$ cat config.mk
export PLATFORM = ihp-sg13g2
export DESIGN_NAME = bus_arbiter
export DESIGN_NICKNAME = d
export VERILOG_FILES = /design/src/rtl/bus_arbiter.sv
export SDC_FILE = /design/constraint.sdc
export NUM_CORES = 1
export LEC_CHECK = 0
export ABC_CLOCK_PERIOD_IN_PS = 900
export BUFFER_PORTS_ARGS = -buffer_cell sg13g2_buf_2
export CAP_MARGIN = 20
export CORE_ASPECT_RATIO = 1.5
export CORE_MARGIN = 22
export CORE_UTILIZATION = 24
export CTS_CLUSTER_DIAMETER = 60
export DETAILED_ROUTE_END_ITERATION = 10
export PLACE_DENSITY = 0.78
export SLEW_MARGIN = 20
export SYNTH_ARGS = -nofsm -noshare
export SYNTH_HDL_FRONTEND = slang
export SYNTH_SLANG_ARGS = --single-unit
$ cat constraint.sdc
create_clock -name CLK -period 0.9 [get_ports CLK]
set_input_delay 0.18 -clock CLK [delete_from_list [all_inputs] [get_ports CLK]]
set_output_delay 0.18 -clock CLK [all_outputs]
set_load 0.02 [all_outputs]
$ cat src/rtl/bus_arbiter.sv
// Two-master arbiter (instruction fetch and data) onto one memory slave.
// Data normally wins ties, but a 4-bit starvation counter forces a fetch
// grant after STARVE_LIMIT consecutive data beats while fetch is waiting.
//
//   state | meaning
//   ------+-----------------------------------------------
//   IDLE  | no owner, arbitrates every cycle
//   GNT_I | fetch master owns the slave until PREADY
//   GNT_D | data master owns the slave until PREADY
module bus_arbiter #(
  parameter int STARVE_LIMIT = 4,
  parameter int AW           = 64
) (
  input  logic          CLK,
  input  logic          RESET,
  input  logic          HTRANS_I,
  input  logic [AW-1:0] HADDR_I,
  input  logic          HTRANS_D,
  input  logic [AW-1:0] HADDR_D,
  input  logic          HWRITE_D,
  input  logic [AW-1:0] HWDATA_D,
  input  logic          PREADY,
  output logic [AW-1:0] PADDR,
  output logic          PWRITE,
  output logic [AW-1:0] PDATA,
  output logic          HREADY_I,
  output logic          HREADY_D,
  output logic [1:0]    GNT,
  output logic          stall
);

  typedef enum logic [1:0] {
    IDLE  = 2'b00,
    GNT_I = 2'b01,
    GNT_D = 2'b10
  } state_t;

  localparam logic [3:0] LIMIT = 4'(STARVE_LIMIT);

  state_t     r_state;
  state_t     w_next;
  logic [3:0] r_starve;
  logic [3:0] w_starve_nxt;
  logic       w_arb;
  logic       w_ibeat;
  logic       w_dbeat;

  assign w_arb   = (r_state == IDLE) || PREADY;
  assign w_ibeat = (r_state == GNT_I) && PREADY;
  assign w_dbeat = (r_state == GNT_D) && PREADY;

  // Starvation count including the beat completing this cycle, so the
  // arbitration that closes the STARVE_LIMIT-th data beat already sees it.
  always_comb begin
    w_starve_nxt = r_starve;
    if (!HTRANS_I || w_ibeat) begin
      w_starve_nxt = 4'd0;
    end else if (w_dbeat && (r_starve < LIMIT)) begin
      w_starve_nxt = r_starve + 4'd1;
    end
  end

  // Next owner: only re-decided at an arbitration point, never mid-beat.
  always_comb begin
    w_next = r_state;
    if (w_arb) begin
      if (HTRANS_D && HTRANS_I) begin
        w_next = (w_starve_nxt == LIMIT) ? GNT_I : GNT_D;
      end else if (HTRANS_D) begin
        w_next = GNT_D;
      end else if (HTRANS_I) begin
        w_next = GNT_I;
      end else begin
        w_next = IDLE;
      end
    end
  end

  // Registered owner; reset abandons any beat in flight.
  always_ff @(posedge CLK or negedge RESET) begin
    if (!RESET) begin
      r_state <= IDLE;
    end else begin
      r_state <= w_next;
    end
  end

  // Starvation counter register.
  always_ff @(posedge CLK or negedge RESET) begin
    if (!RESET) begin
      r_starve <= 4'd0;
    end else begin
      r_starve <= w_starve_nxt;
    end
  end

  // Slave-side mux and master handshakes, driven purely by the owner.
  always_comb begin
    PADDR    = '0;
    PWRITE   = 1'b0;
    PDATA    = '0;
    HREADY_I = 1'b0;
    HREADY_D = 1'b0;
    GNT      = 2'b00;
    case (r_state)
      GNT_I: begin
        PADDR    = HADDR_I;
        HREADY_I = PREADY;
        GNT      = 2'b01;
      end
      GNT_D: begin
        PADDR    = HADDR_D;
        PWRITE   = HWRITE_D;
        PDATA    = HWDATA_D;
        HREADY_D = PREADY;
        GNT      = 2'b10;
      end
      default: ;
    endcase
  end

  // A pending request that is not completing this cycle stalls the pipe.
  always_comb begin
    stall = (HTRANS_I && !HREADY_I) || (HTRANS_D && !HREADY_D);
  end

endmodule
$ cat ihp-sg13g2_excerpts/config.mk
# Some lines of ihp-sg13g2/config.mk
# The design's config.mk overrides what is set with ?=.
export DONT_USE_CELLS += \
sg13g2_lgcp_1 \
sg13g2_sighold \
sg13g2_slgcp_1 \
sg13g2_dfrbp_2
export IO_PLACER_V ?= Metal2
export IO_PLACER_H ?= Metal3
export MIN_ROUTING_LAYER    ?= Metal2
export MAX_ROUTING_LAYER    ?= Metal5
$ cat ihp-sg13g2_excerpts/tech.lef
# Some lines of ihp-sg13g2/lef/sg13g2_tech.lef
LAYER Metal1
  TYPE ROUTING ;
  DIRECTION HORIZONTAL ;
  PITCH 0.42 ;
  WIDTH 0.16 ;
END Metal1
LAYER Metal2
  TYPE ROUTING ;
  DIRECTION VERTICAL ;
  PITCH 0.48 ;
  WIDTH 0.20 ;
END Metal2
LAYER Metal3
  TYPE ROUTING ;
  DIRECTION HORIZONTAL ;
  PITCH 0.42 ;
  WIDTH 0.20 ;
END Metal3
LAYER Metal4
  TYPE ROUTING ;
  DIRECTION VERTICAL ;
  PITCH 0.48 ;
  WIDTH 0.20 ;
END Metal4
LAYER Metal5
  TYPE ROUTING ;
  DIRECTION HORIZONTAL ;
  PITCH 0.42 ;
  WIDTH 0.20 ;
END Metal5
# Some lines of ihp-sg13g2/lef/sg13g2_stdcell.lef
SITE CoreSite
  CLASS CORE ;
  SIZE 0.48 BY 3.78 ;
END CoreSite
$ cat ihp-sg13g2_excerpts/setRC.tcl
# Some lines of ihp-sg13g2/setRC.tcl
# kohm/um and pF/um, for estimates until the routed wires are extracted.
set_layer_rc -layer Metal2 -resistance 2.53519E-03 -capacitance 1.69121E-04
set_layer_rc -layer Metal3 -resistance 1.54329E-03 -capacitance 1.82832E-04
set_layer_rc -layer Metal4 -resistance 6.31424E-04 -capacitance 1.66454E-04
set_layer_rc -layer Metal5 -resistance 6.84051E-04 -capacitance 8.57431E-05
set_wire_rc -signal -resistance 2.07259E-03 -capacitance 1.73072E-04
set_wire_rc -clock -resistance 2.48603E-03 -capacitance 1.44812E-04
$ cat ihp-sg13g2_excerpts/cells.lib
/* Excerpt of the cell library that the flow read, with its values unchanged. It holds, for a
   selection of cell families, the type with the most total area after synthesis of the first run.
   It also covers part of the worst setup path after synthesis of the first run. Delay tables are
   given for some arcs of that path. The other tables are samples, cut to their first index points.
   Other cells, attributes and tables are omitted. */
/* ihp-sg13g2/lib/sg13g2_stdcell_typ_1p20V_25C.lib */
library (sg13g2_stdcell_typ_1p20V_25C) {
  delay_model : table_lookup;
  capacitive_load_unit (1,pf);
  leakage_power_unit : "1pW";
  time_unit : "1ns";
  voltage_unit : "1V";
  nom_temperature : 25;
  nom_voltage : 1.2;
  operating_conditions (sg13g2_stdcell_typ_1p20V_25C) {
    process : 1;
    temperature : 25;
    voltage : 1.2;
  }
  power_lut_template (POWER_7x7ds1) {
    variable_1 : input_transition_time;
    variable_2 : total_output_net_capacitance;
  }
  lu_table_template (TIMING_DELAY_7x7ds1) {
    variable_1 : input_net_transition;
    variable_2 : total_output_net_capacitance;
  }
  cell (sg13g2_a22oi_1) {
    area : 10.8486;
    cell_leakage_power : 138.865;
    pin (Y) {
      direction : "output";
      function : "!((A1*A2)+(B1*B2))";
      internal_power () {
        related_pin : "B2";
        rise_power (POWER_7x7ds1) {
          index_1 ("0.0186, 0.0966, 0.174");
          index_2 ("0.001, 0.0234, 0.039");
          values ( \
            "0.00281697, 0.00308297, 0.00307013", \
            "0.0025287, 0.00283682, 0.00290259", \
            "0.00258575, 0.00281569, 0.0028064" \
          );
        }
      }
    }
    pin (A1) {
      direction : "input";
      capacitance : 0.00310361;
    }
    pin (A2) {
      direction : "input";
      capacitance : 0.00309569;
    }
    pin (B1) {
      direction : "input";
      capacitance : 0.00303787;
    }
    pin (B2) {
      direction : "input";
      capacitance : 0.00301539;
    }
  }
  cell (sg13g2_and2_1) {
    area : 9.072;
    cell_leakage_power : 137.61;
    pin (X) {
      direction : "output";
      function : "(A*B)";
      timing () {
        related_pin : "B";
        timing_sense : positive_unate;
        timing_type : combinational;
        cell_rise (TIMING_DELAY_7x7ds1) {
          index_1 ("0.0186, 0.0966, 0.174, 0.3294, 0.6408, 1.263, 2.5074");
          index_2 ("0.001, 0.0234, 0.039, 0.0648, 0.108, 0.18, 0.3");
          values ( \
            "0.0708644, 0.139707, 0.183297, 0.254913, 0.374553, 0.573992, 0.906072", \
            "0.101782, 0.171414, 0.21506, 0.286705, 0.406499, 0.60576, 0.938076", \
            "0.12286, 0.19369, 0.237393, 0.309169, 0.428788, 0.628273, 0.960245", \
            "0.153264, 0.226618, 0.270243, 0.341977, 0.461873, 0.661303, 0.993491", \
            "0.194895, 0.275986, 0.319144, 0.390797, 0.510158, 0.709518, 1.04161", \
            "0.249501, 0.343695, 0.388548, 0.460117, 0.57928, 0.778562, 1.11102", \
            "0.321032, 0.436225, 0.485923, 0.559083, 0.679413, 0.879465, 1.2122" \
          );
        }
      }
    }
    pin (A) {
      direction : "input";
      capacitance : 0.00254256;
    }
    pin (B) {
      direction : "input";
      capacitance : 0.00253612;
    }
  }
  cell (sg13g2_buf_2) {
    area : 9.072;
    pin (X) {
      direction : "output";
      function : "A";
      timing () {
        related_pin : "A";
        timing_sense : positive_unate;
        timing_type : combinational;
        cell_rise (TIMING_DELAY_7x7ds1) {
          index_1 ("0.0186, 0.0966, 0.174, 0.3294, 0.6408, 1.263, 2.5074");
          index_2 ("0.001, 0.0468, 0.078, 0.1296, 0.216, 0.36, 0.6");
          values ( \
            "0.0560683, 0.126202, 0.169967, 0.241918, 0.362315, 0.562233, 0.895548", \
            "0.0935084, 0.164723, 0.20844, 0.280341, 0.400506, 0.601202, 0.934418", \
            "0.117733, 0.190429, 0.234213, 0.306203, 0.42641, 0.626761, 0.960431", \
            "0.152792, 0.229717, 0.272788, 0.344359, 0.46425, 0.664215, 0.997503", \
            "0.200937, 0.287749, 0.330368, 0.401223, 0.520785, 0.719891, 1.05289", \
            "0.26609, 0.368462, 0.411913, 0.48229, 0.601108, 0.800279, 1.13212", \
            "0.354724, 0.48041, 0.528316, 0.600564, 0.719995, 0.917843, 1.24889" \
          );
        }
      }
    }
    pin (A) {
      direction : "input";
      capacitance : 0.00261926;
    }
  }
  cell (sg13g2_inv_1) {
    area : 5.4432;
    cell_leakage_power : 63.0032;
    pin (Y) {
      direction : "output";
      function : "!(A)";
    }
    pin (A) {
      direction : "input";
      capacitance : 0.00286745;
    }
  }
}
# The excerpt's cells in the synthesized netlist of the first run
# synth_cells_by_type
lib_cell,count,area_um2
a22oi_1,65,705.2
and2_1,67,607.8
inv_1,67,364.7
buf_2,15,136.1
types not in the excerpt (14),36,589.7
total,250,2403.4

# Slew, load and delay along the worst setup path after synthesis of the first run
# No wires, ideal clock.
# synth_launch
path_type,flip-flop to output port
launch_clock_arrival_ns,0.0000
# synth_arcs
lib_cell,pins,edge_in_out,in_slew_ns,load_pF,cell_delay_ns
dfrbpq_1,CLK to Q,rise to rise,0.0000,0.0138,0.1845
nor2b_1,B_N to Y,rise to rise,0.0662,0.0023,0.0999
buf_1,A to X,rise to rise,0.0442,0.0095,0.0857
buf_2,A to X,rise to rise,0.0494,0.0266,0.1104
buf_2,A to X,rise to rise,0.0656,0.0433,0.1440
and2_1,B to X,rise to rise,0.0977,0.0200,0.1612
# synth_capture
t_arrival_ns,0.7856
t_required_ns,0.7200
setup_slack_ns,-0.0656

==> run_results.csv, run 1 <==
group,metric,value,unit
power,power.net_switching,1.29,mW
cts,holdBufCountCts,0,
worst_setup_path,r2r.worst_path.cells,7,
power,power.ir.vdd_worst,6.74,mV
timing,final.period_utilization,136,%
cells_and_area,instances_no_fill,626,
route,postRouteAntennaNets,0,
worst_setup_path,worst_setup_path_startpoint,"r_state[1]",
timing,hold_slack,0.217,ns
timing,worst_slew_pin_slew,0.173,ns
cts,path_clk_slew,0.03,ns
timing,finClkSkew,0.000666,ns
outcome,result_of_the_run,"finished, violations left",
cts,cts.sink_count,6,
synthesis,synthDistinctLibCells,18,
worst_setup_path,critical_path_arrival,1.04,ns
cells_and_area,nets,826,
timing,timing_max_transition_violations_final,0,
worst_setup_path,worstReg2RegStart,"r_state[0]",
global_route,grt_first_pass_wirelength,30600,µm
floorplan,die_width,126,µm
power,comb_power_share,83.2,%
cells_and_area,combined_area_of_the_multi_input_logic_cells,0.00163,mm²
place,numPlacedInstances,610,
place,buffer_ports.inserted,331,
synthesis,synthesized_instance_count,250,
timing,final.min_clock_period,1.22,ns
synthesis,ys_seq_area_share,12.2,%
cts,cts_tree,"built",
global_route,grt_overflow_total,0,
route,drt-metal2-wl,11800,µm
floorplan,die_area,0.0210,mm²
synthesis,yosys_register_bits,6,
place,dpl_worst_slack,-0.146,ns
synthesis,warning_count_from_the_yosys_run,1,
cells_and_area,syn2layout_area_growth,221,%
worst_setup_path,critPathRequiredTime,0.72,ns
cts,cts_max_level,1,
cells_and_area,final-seq-area,298,µm²
flow_run,max_capacitance_violation_total,0,
timing,rsz0062_at_grt,"true",
timing,drv_fanout,0,
cts,worstSkewPairLatency,0.15,ns
synthesis,post_synth_instance_area,0.00241,mm²
global_route,largest_net_degree_at_the_start_of_global_routing,9,
floorplan,initial_utilization,24.4,%
route,detailroute.wirelength.metal4,2800,µm
route,postRouteWirelength,24300,µm
worst_setup_path,timing.critical_path.fanout_max,7,
place,postPlaceCellArea,0.00593,mm²
floorplan,tapcell.inserted,0,
place,hpwl_after_detailed_placement,17000,µm
power,p_sw_share,38.4,%
cts,clockBufferDepth,2,
timing,report.final.setup_viol,139,
power,fin_total_pwr,3.36,mW
min_path,min_delay_path_class,"input pin to flop",
timing,report.final.hold_viol_count,0,
min_path,min_delay_src,"HTRANS_I",
worst_setup_path,crit_type,"flop to output port",
timing,worst_slack_setup_final,-0.324,ns
floorplan,die_height,167,µm
route,routed_wire_length_per_instance,38.9,µm
route,drt_pass1_iterations,5,
global_route,globalRouteTotalUtil,14.2,%
power,seq_power_share,11.6,%
floorplan,placementRows,32,
global_route,grt_antenna_before_repair,0,
worst_setup_path,crit_path_start_kind,"flop",
route,metal3_length,9700,µm
power,leakage_power_total,271,nW
cells_and_area,n_antenna_cell,0,
power,power_density,435,mW/mm²
timing,max_freq,0.817,GHz
outcome,failed_checks,"setup timing",
min_path,hold-path-cell-count,3,
place,globalplace.congestion,0.682,
floorplan,core-area,0.00987,mm²
cts,cts-buffers-inserted,3,
cts,clock_tree.root_cell,"buf_4",
route,remaining_drc_errors,0,
cells_and_area,design_area,0.00773,mm²
route,detail_route.iter0.violations,301,
cells_and_area,final_layout_size_suffix_gt1_share,72.4,%
synthesis,synthesis.nets,448,
synthesis,syn-mean-instance-area,9.62,µm²
power,total_internal_power,2.07,mW
cells_and_area,fillers,356,
synthesis,yosys.stat.chipArea,0.00240,mm²
timing,slew_headroom,93.1,%
route,detailroute.via_count,3605,
floorplan,pin_count,332,
route,post_drt_via_cell_ratio,5.76,
worst_setup_path,timing.critical_path.to_type,"output port",
global_route,grt_pass1_vias,3188,
power,power.clock.fraction,5.2,%
[through the flow]
stage,TNS [ns],utilization (%)
after detailed placement,-12.24,60.1
after floorplan,-0.0729,-
after global placement,-10.29,60.1
after CTS,-27.51,75.6
final,-30.42,78.3
after global routing,-36.89,78.3
[area by class of cell]
class | count | area share, %
clock buffer | 3 | 0.563
inverter | 67 | 5.63
multi-input combinational | 155 | 21.1
sequential | 6 | 3.85
timing repair buffer | 395 | 68.9
[critical path: stages, from the launching register on]
cell      delay, ns
dfrbpq_2       0.19
nor2b_2        0.13
buf_4          0.14
buf_1          0.14
a22oi_1        0.14
inv_2          0.05
buf_2          0.10
[kinds of logic after synthesis]
logic type                Yosys count  share of synthesized area [%]
xor gates and xnor gates            2                           1.21
AOI/OAI and AO/OA                  69                           31.2
buffers and inverters              89                           22.9
muxes                               1                          0.755
DFF                                 6                           12.2
and+or+nand+nor                    83                           31.7
[power by group through the flow]
stage	Combinational [mW]	Sequential, mW	Clock [mW]
2_1_floorplan	0.885	0.388	0
3_3_place_gp	1.85	0.387	0
3_5_place_dp	1.88	0.388	0
4_1_cts	2.53	0.387	0.180
5_1_grt	2.89	0.390	0.193
6_report	2.80	0.389	0.175
[Yosys cell counts]
master | n | share of area [%]
buf_2 | 15 | 5.7
a21oi_1 | 1 | 0.38
nand2_1 | 3 | 0.91
nor2_1 | 3 | 0.91
a21o_1 | 2 | 1.1
nand2b_1 | 2 | 0.75
nand3b_1 | 2 | 1.1
a22oi_1 | 65 | 29
o21ai_1 | 1 | 0.38
dfrbpq_1 | 6 | 12
nor4_2 | 1 | 0.91
mux2_1 | 1 | 0.75
buf_1 | 7 | 2.1
xnor2_1 | 2 | 1.2
nor3_1 | 2 | 0.75
and2_1 | 67 | 25
nor2b_1 | 3 | 1.1
inv_1 | 67 | 15
[per-layer routing]
| metal | GRT usage, % | share of wire [%] | vias to the layer above |
|---|---|---|---|
| Metal2 | 37.0 | 48 | 1724 |
| Metal1 | - | - | 1567 |
| Metal5 | 0 | 0.17 | - |
| Metal3 | 19.2 | 40 | 304 |
| Metal4 | 3.23 | 12 | 10 |
[registers in the layout, indices dropped and copies added, names as in the netlist]
register	flops
r_starve	4
r_state	2
[final timing paths]
kind	slack, ns	end
min in group asynchronous	0.25	r_starve[3]
min	0.22	r_starve[0]
max in group asynchronous	0.63	r_starve[1]
max	-0.32	PADDR[37]
max reg2reg	-0.18	r_state[0]
min reg2reg	0.33	r_starve[0]
[cell usage in the layout, fill, tap and decap left out, drive strengths merged]
cell    count
and2       67
nor2b       3
inv        67
a21oi       1
a21o        2
xnor2       2
mux2        1
nor4        1
buf       398
dfrbpq      6
o21ai       1
nand2       3
nor2        3
nand2b      2
a22oi      65
nor3        2
nand3b      2
[timing repair]
item                       in CTS  in global routing
pin swaps                      50                 27
setup buffers                   9                  5
setup endpoints to repair     139                139
gates resized for setup       123                 38
No activity file was read; power rests on OpenSTA's default activity.
==> run 2: changes to the inputs <==
--- a/config.mk
+++ b/config.mk
@@ -8,12 +8,14 @@
 export ABC_CLOCK_PERIOD_IN_PS = 900
 export BUFFER_PORTS_ARGS = -buffer_cell sg13g2_buf_2
 export CAP_MARGIN = 20
+export CELL_PAD_IN_SITES_DETAIL_PLACEMENT = 2
+export CELL_PAD_IN_SITES_GLOBAL_PLACEMENT = 2
 export CORE_ASPECT_RATIO = 1.5
 export CORE_MARGIN = 22
-export CORE_UTILIZATION = 24
+export CORE_UTILIZATION = 10
 export CTS_CLUSTER_DIAMETER = 60
 export DETAILED_ROUTE_END_ITERATION = 10
-export PLACE_DENSITY = 0.78
+export PLACE_DENSITY_LB_ADDON = 0.1
 export SLEW_MARGIN = 20
 export SYNTH_ARGS = -nofsm -noshare
 export SYNTH_HDL_FRONTEND = slang
==> run 2 against run 1 <==
The run still ends with setup timing unresolved. Wire length rose by 0.41%. Critical endpoint is now PDATA[48]. Non-clock buffer count fell by 2. Clock skew barely moved. Core utilization fell by 43 points. Sequential power barely moved. Flip-flop and latch count did not move. First-iteration DRC count fell by 53%. Largest cell class unchanged. Fmax rose by 12%.
==> run_results.csv, run 2 (synthesized netlist as in run 1, its figures left out) <==
group,metric,value,unit
outcome,result_of_the_run,"finished, violations left",
outcome,failed_checks,"setup timing",
cts,clockBufferDepth,2,
floorplan,pin_count,332,
min_path,min_delay_src,"HTRANS_D",
floorplan,die_height,234,µm
worst_setup_path,worst_setup_path_startpoint,"r_state[1]",
cts,cts.sink_count,6,
cells_and_area,instances_no_fill,624,
timing,drv_fanout,0,
route,detailroute.via_count,2975,
power,leakage_power_total,1070,nW
timing,timing_max_transition_violations_final,0,
global_route,grt_pass1_vias,3253,
route,routed_wire_length_per_instance,39.1,µm
power,power_density,442,mW/mm²
cells_and_area,top_register,"r_starve",
place,numPlacedInstances,606,
cells_and_area,layout_common_cells,"226 x buf_2, 139 x buf_8, 65 x a22oi_1",
worst_setup_path,worst_path_most_repeated_cell,"buf_8",
global_route,grt_antenna_before_repair,0,
cells_and_area,nets,824,
cells_and_area,most_common_library_cell_in_the_layout_ignoring_fill_and_taps,"buf_2",
floorplan,initial_utilization,10.1,%
route,postRouteWirelength,24400,µm
worst_setup_path,critPathRequiredTime,0.72,ns
worst_setup_path,timing.critical_path.to_type,"output port",
timing,worst_slew_pin_slew,0.142,ns
route,remaining_drc_errors,0,
worst_setup_path,timing.critical_path.fanout_max,7,
global_route,largest_net_degree_at_the_start_of_global_routing,9,
worst_setup_path,crit_type,"flop to output port",
floorplan,core-area,0.0239,mm²
cts,clock_tree.root_cell,"buf_8",
min_path,min_delay_path_class,"input pin to flop",
cells_and_area,syn2layout_area_growth,249,%
global_route,grt_overflow_total,0,
cells_and_area,n_antenna_cell,0,
cells_and_area,number_of_flip_flops_in_the_largest_register,4,
place,hpwl_after_detailed_placement,21700,µm
floorplan,tapcell.inserted,0,
floorplan,die_width,171,µm
timing,report.final.hold_viol_count,0,
route,drt_pass1_iterations,4,
worst_setup_path,crit_path_start_kind,"flop",
cts,cts-buffers-inserted,3,
cts,path_clk_slew,0.02,ns
timing,final.min_clock_period,1.09,ns
place,buffer_ports.inserted,331,
power,fin_total_pwr,3.71,mW
timing,worst_slack_setup_final,-0.193,ns
place,dpl_worst_slack,-0.166,ns
cells_and_area,reg.largest.list,"r_starve: 4 flops, r_state: 2 flops",
timing,finClkSkew,0.000483,ns
worst_setup_path,worstReg2RegStart,"r_state[1]",
place,globalplace.congestion,0.641,
power,power.ir.vdd_worst,5.28,mV
worst_setup_path,crit_slowest_cell,"dfrbpq_1",
worst_setup_path,crit_path_max_incr_delay,0.18,ns
worst_setup_path,critical_path_arrival,0.91,ns
cts,worstSkewPairLatency,0.12,ns
cells_and_area,utilization,35.2,%
floorplan,placementRows,50,
timing,hold_slack,0.265,ns
cells_and_area,final_layout_size_suffix_gt1_share,71.2,%
timing,max_freq,0.915,GHz
timing,rsz0062_at_grt,"true",
worst_setup_path,critical_path.n_buffers_inverters,4,
timing,report.final.setup_viol,138,
worst_setup_path,critPathTopFamily,"buffers and inverters",
cts,cts_tree,"built",
global_route,grt_first_pass_wirelength,32000,µm
worst_setup_path,cells_traversed_along_the_worst_timing_path,"nor2b_2 -> buf_8 -> buf_8 -> buf_8 -> and2_1 -> buf_8",
cts,cts_max_level,1,
flow_run,max_capacitance_violation_total,0,
timing,final.period_utilization,121,%
timing,slew_headroom,94.3,%
route,detail_route.iter0.violations,140,
route,postRouteAntennaNets,0,
route,post_drt_via_cell_ratio,4.77,
global_route,globalRouteTotalUtil,7.68,%
floorplan,die_area,0.0399,mm²
==> run 2: cell count changes in the layout (fill, tap and decap cells not counted), sizes merged <==
cell	change
buf	-2
==> run 2: per-layer routing <==
| metal | track usage [%] | routed length, µm | up-vias |
|---|---|---|---|
| Metal5 | 0 | 0 | - |
| Metal4 | 0 | 198 | 0 |
| Metal3 | 10.7 | 10000 | 20 |
| Metal2 | 21.2 | 14200 | 1388 |
| Metal1 | - | - | 1567 |
==> run 2: path summary, 6_finish.rpt <==
check | endpoint | slack (ns) | depth (start not counted)
max | PDATA[48] | -0.19 | 6
min | r_state[1] | 0.26 | 3
max reg2reg | r_starve[1] | -0.13 | 8
min reg2reg | r_starve[3] | 0.33 | 1
max in group asynchronous | r_starve[0] | 0.59 | 1
min in group asynchronous | r_state[0] | 0.29 | 1
==> run 2: layout make-up <==
| type | instances | area (µm²) |
|---|---|---|
| fillers | 1719 | 15500 |
| inverters | 67 | 434 |
| repair buffers | 393 | 5970 |
| clock buffers | 3 | 70.8 |
| flip-flops and latches | 6 | 296 |
| multi-input cells | 155 | 1620 |
==> run 2: tightest hold or removal path: stages <==
cell and delay (ns):
buf_2 0.07, nand2_1 0.04, a22oi_1 0.05
==> run 2: where the power goes <==
part	total, mW	switching, mW	internal, mW
Combinational	3.00	1.20	1.80
Sequential	0.387	0.00710	0.380
Clock	0.322	0.0770	0.244
==> run 2: metrics by stage <==
stage | area (µm²) | setup TNS, ns
finish | 8390 | -20.97
global route | 8390 | -31.03
CTS | 8230 | -23.14
detailed placement | 5940 | -15.40
global placement | 5940 | -13.13
floorplan | 2550 | -0.0729
==> run 2: repair_timing <==
action,in CTS,in global routing
resized for setup,201,20
pin swaps,92,20
hold buffers,0,0
setup buffers,13,3
endpoints found under the setup margin,139,139
==> run 3: changes to the inputs <==
--- a/config.mk
+++ b/config.mk
@@ -15,7 +15,9 @@
 export CORE_UTILIZATION = 10
 export CTS_CLUSTER_DIAMETER = 60
 export DETAILED_ROUTE_END_ITERATION = 10
+export GPL_ROUTABILITY_DRIVEN = 0
 export PLACE_DENSITY_LB_ADDON = 0.1
+export SETUP_SLACK_MARGIN = 0.5
 export SLEW_MARGIN = 20
 export SYNTH_ARGS = -nofsm -noshare
 export SYNTH_HDL_FRONTEND = slang
==> run 3 against run 2 <==
Largest power group unchanged. Clock power rose by 6.8%. Highest routed layer unchanged. The run still ends with setup timing unresolved. Non-clock buffer count rose by 10. Clock skew is 0.0011 ns higher. Fmax fell by 2.9%. Combinational power rose by 14%. Global-route usage shrank 0.065 points.
==> run_results.csv, run 3 (synthesized netlist as in run 1, its figures left out) <==
group,metric,value,unit
outcome,result_of_the_run,"finished, violations left",
outcome,failed_checks,"setup timing",
floorplan,tapcell.inserted,0,
floorplan,initial_utilization,10.1,%
power,power.net_switching,1.36,mW
worst_setup_path,cells_traversed_along_the_worst_timing_path,"nor2b_2 -> buf_8 -> buf_16 -> buf_8 -> a22oi_1 -> inv_2 -> buf_8",
worst_setup_path,critPathRequiredTime,0.72,ns
worst_setup_path,crit_slowest_cell,"dfrbpq_2",
route,drt_pass1_iterations,4,
timing,max_freq,0.888,GHz
floorplan,die_width,171,µm
power,power.ir.vdd_worst,11.3,mV
power,p_sw_share,32.9,%
cells_and_area,number_of_flip_flops_in_the_largest_register,4,
timing,timing_max_transition_violations_final,0,
floorplan,pin_count,332,
cts,clock_tree.root_cell,"buf_8",
cts,cts_tree,"built",
route,postRouteWirelength,24400,µm
global_route,grt_pass1_vias,3273,
global_route,globalRouteTotalUtil,7.61,%
cells_and_area,nets,834,
cts,cts_max_level,1,
floorplan,die_height,234,µm
floorplan,placementRows,50,
worst_setup_path,timing.critical_path.to_type,"output port",
worst_setup_path,worst_path_most_repeated_cell,"buf_8",
cts,worstSkewPairLatency,0.12,ns
timing,worst_slack_setup_final,-0.226,ns
flow_run,max_capacitance_violation_total,0,
min_path,min_delay_src,"HTRANS_D",
route,detailroute.via_count,3037,
cells_and_area,syn2layout_area_growth,285,%
cells_and_area,fillers,1629,
floorplan,die_area,0.0399,mm²
timing,drv_fanout,0,
worst_setup_path,critical_path.n_buffers_inverters,5,
place,buffer_ports.inserted,331,
cells_and_area,most_common_library_cell_in_the_layout_ignoring_fill_and_taps,"buf_2",
global_route,grt_first_pass_wirelength,32000,µm
place,hpwl_after_detailed_placement,21000,µm
power,power.clock.fraction,8.3,%
route,routed_wire_length_per_instance,38.4,µm
global_route,grt_antenna_before_repair,0,
route,postRouteAntennaNets,0,
route,detail_route.iter0.violations,162,
power,seq_power_share,9.4,%
global_route,largest_net_degree_at_the_start_of_global_routing,9,
timing,setup_total_negative_slack,-24.27,ns
worst_setup_path,timing.critical_path.fanout_max,8,
min_path,min_delay_path_class,"input pin to flop",
worst_setup_path,regToRegSetupSlack,-0.18,ns
route,post_drt_via_cell_ratio,4.78,
cts,holdBufCountCts,0,
power,leakage_power_total,1050,nW
cells_and_area,top_register,"r_starve",
power,power_density,449,mW/mm²
timing,final.min_clock_period,1.13,ns
worst_setup_path,critPathTopFamily,"buffers and inverters",
power,comb_power_share,82.3,%
cts,clockBufferDepth,2,
worst_setup_path,crit_type,"flop to output port",
min_path,hold-path-cell-count,3,
cells_and_area,final_layout_size_suffix_gt1_share,82.5,%
place,postPlaceCellArea,0.00611,mm²
cts,cts.sink_count,6,
route,remaining_drc_errors,0,
cells_and_area,utilization,38.8,%
global_route,grt_overflow_total,0,
worst_setup_path,regToRegEndpoint,"r_starve[3]",
power,total_internal_power,2.79,mW
timing,worst_slew_pin_slew,0.147,ns
timing,finClkSkew,0.00159,ns
timing,report.final.setup_viol,140,
worst_setup_path,worstReg2RegStart,"r_state[1]",
timing,report.final.hold_viol_count,0,
timing,rsz0062_at_grt,"true",
floorplan,core-area,0.0239,mm²
worst_setup_path,r2r.worst_path.cells,10,
cells_and_area,layout_common_cells,"206 x buf_2, 155 x buf_8, 65 x a22oi_1, 65 x and2_2, 60 x inv_2",
worst_setup_path,critical_path_arrival,0.95,ns
min_path,min_delay_worst_endpoint,"r_state[1]",
cts,cts-buffers-inserted,3,
cells_and_area,n_antenna_cell,0,
cells_and_area,design_area,0.00925,mm²
cts,path_clk_slew,0.02,ns
timing,final.period_utilization,125,%
cells_and_area,reg.largest.list,"r_starve: 4 flops, r_state: 2 flops",
timing,slew_headroom,94.1,%
worst_setup_path,crit_path_start_kind,"flop",
worst_setup_path,crit_path_max_incr_delay,0.18,ns
[run 3: stage by stage]
step	cells	setup WS, ns	power, mW	hold WS, ns
2_1_floorplan	250	0.0106	1.37	0.277
3_3_place_gp	609	-0.142	2.38	0.309
3_5_place_dp	609	-0.171	2.41	0.326
4_1_cts	630	-0.215	3.87	0.251
5_1_grt	635	-0.275	4.33	0.270
6_report	635	-0.226	4.15	0.258
[run 3: worst register-to-register path: cells and delay by family, from the launching register on]
kind / cells / stage delay (ns)
simple gates: 3 / 0.31
buf+inv: 7 / 0.49
flops: 1 / 0.18
[run 3: worst max-delay path by stage]
stage | endpoint | slack (ns) | cells after the start | start
floorplan | PDATA[0] | 0.01 | 5 | r_state[1]
global placement | PADDR[52] | -0.14 | 6 | r_state[0]
detailed placement | PADDR[13] | -0.17 | 6 | r_state[0]
CTS | PADDR[32] | -0.22 | 7 | r_state[1]
global route | PADDR[7] | -0.28 | 7 | r_state[1]
finish | PADDR[0] | -0.23 | 7 | r_state[1]
[run 3: power groups by stage]
stage	Combinational, mW	Sequential [mW]	Clock [mW]
after detailed placement	2.02	0.391	0
after CTS	3.13	0.389	0.345
after global placement	1.99	0.391	0
after global routing	3.58	0.390	0.361
final	3.42	0.389	0.344
after floorplan	0.981	0.392	0
[run 3: layer usage]
| layer | wire, µm | vias up | global-route usage [%] |
|---|---|---|---|
| Metal5 | 0 | - | 0 |
| Metal4 | 566 | 0 | 0.214 |
| Metal3 | 10900 | 32 | 11.7 |
| Metal2 | 12900 | 1415 | 19.4 |
| Metal1 | - | 1590 | - |
[run 3: what timing repair did]
item	4_1_cts	5_1_grt
setup buffers	17	5
pin swaps	54	33
endpoints found under the setup margin	140	140
gates resized for setup	220	35
[run 3: final cells by class]
class                      count  area [µm²]  share of cell area, %
sequential                     6         298                   3.22
timing repair buffer         403        6690                   72.3
multi-input combinational    155        1710                   18.5
clock buffer                   4        78.0                  0.843
inverter                      67         474                   5.12
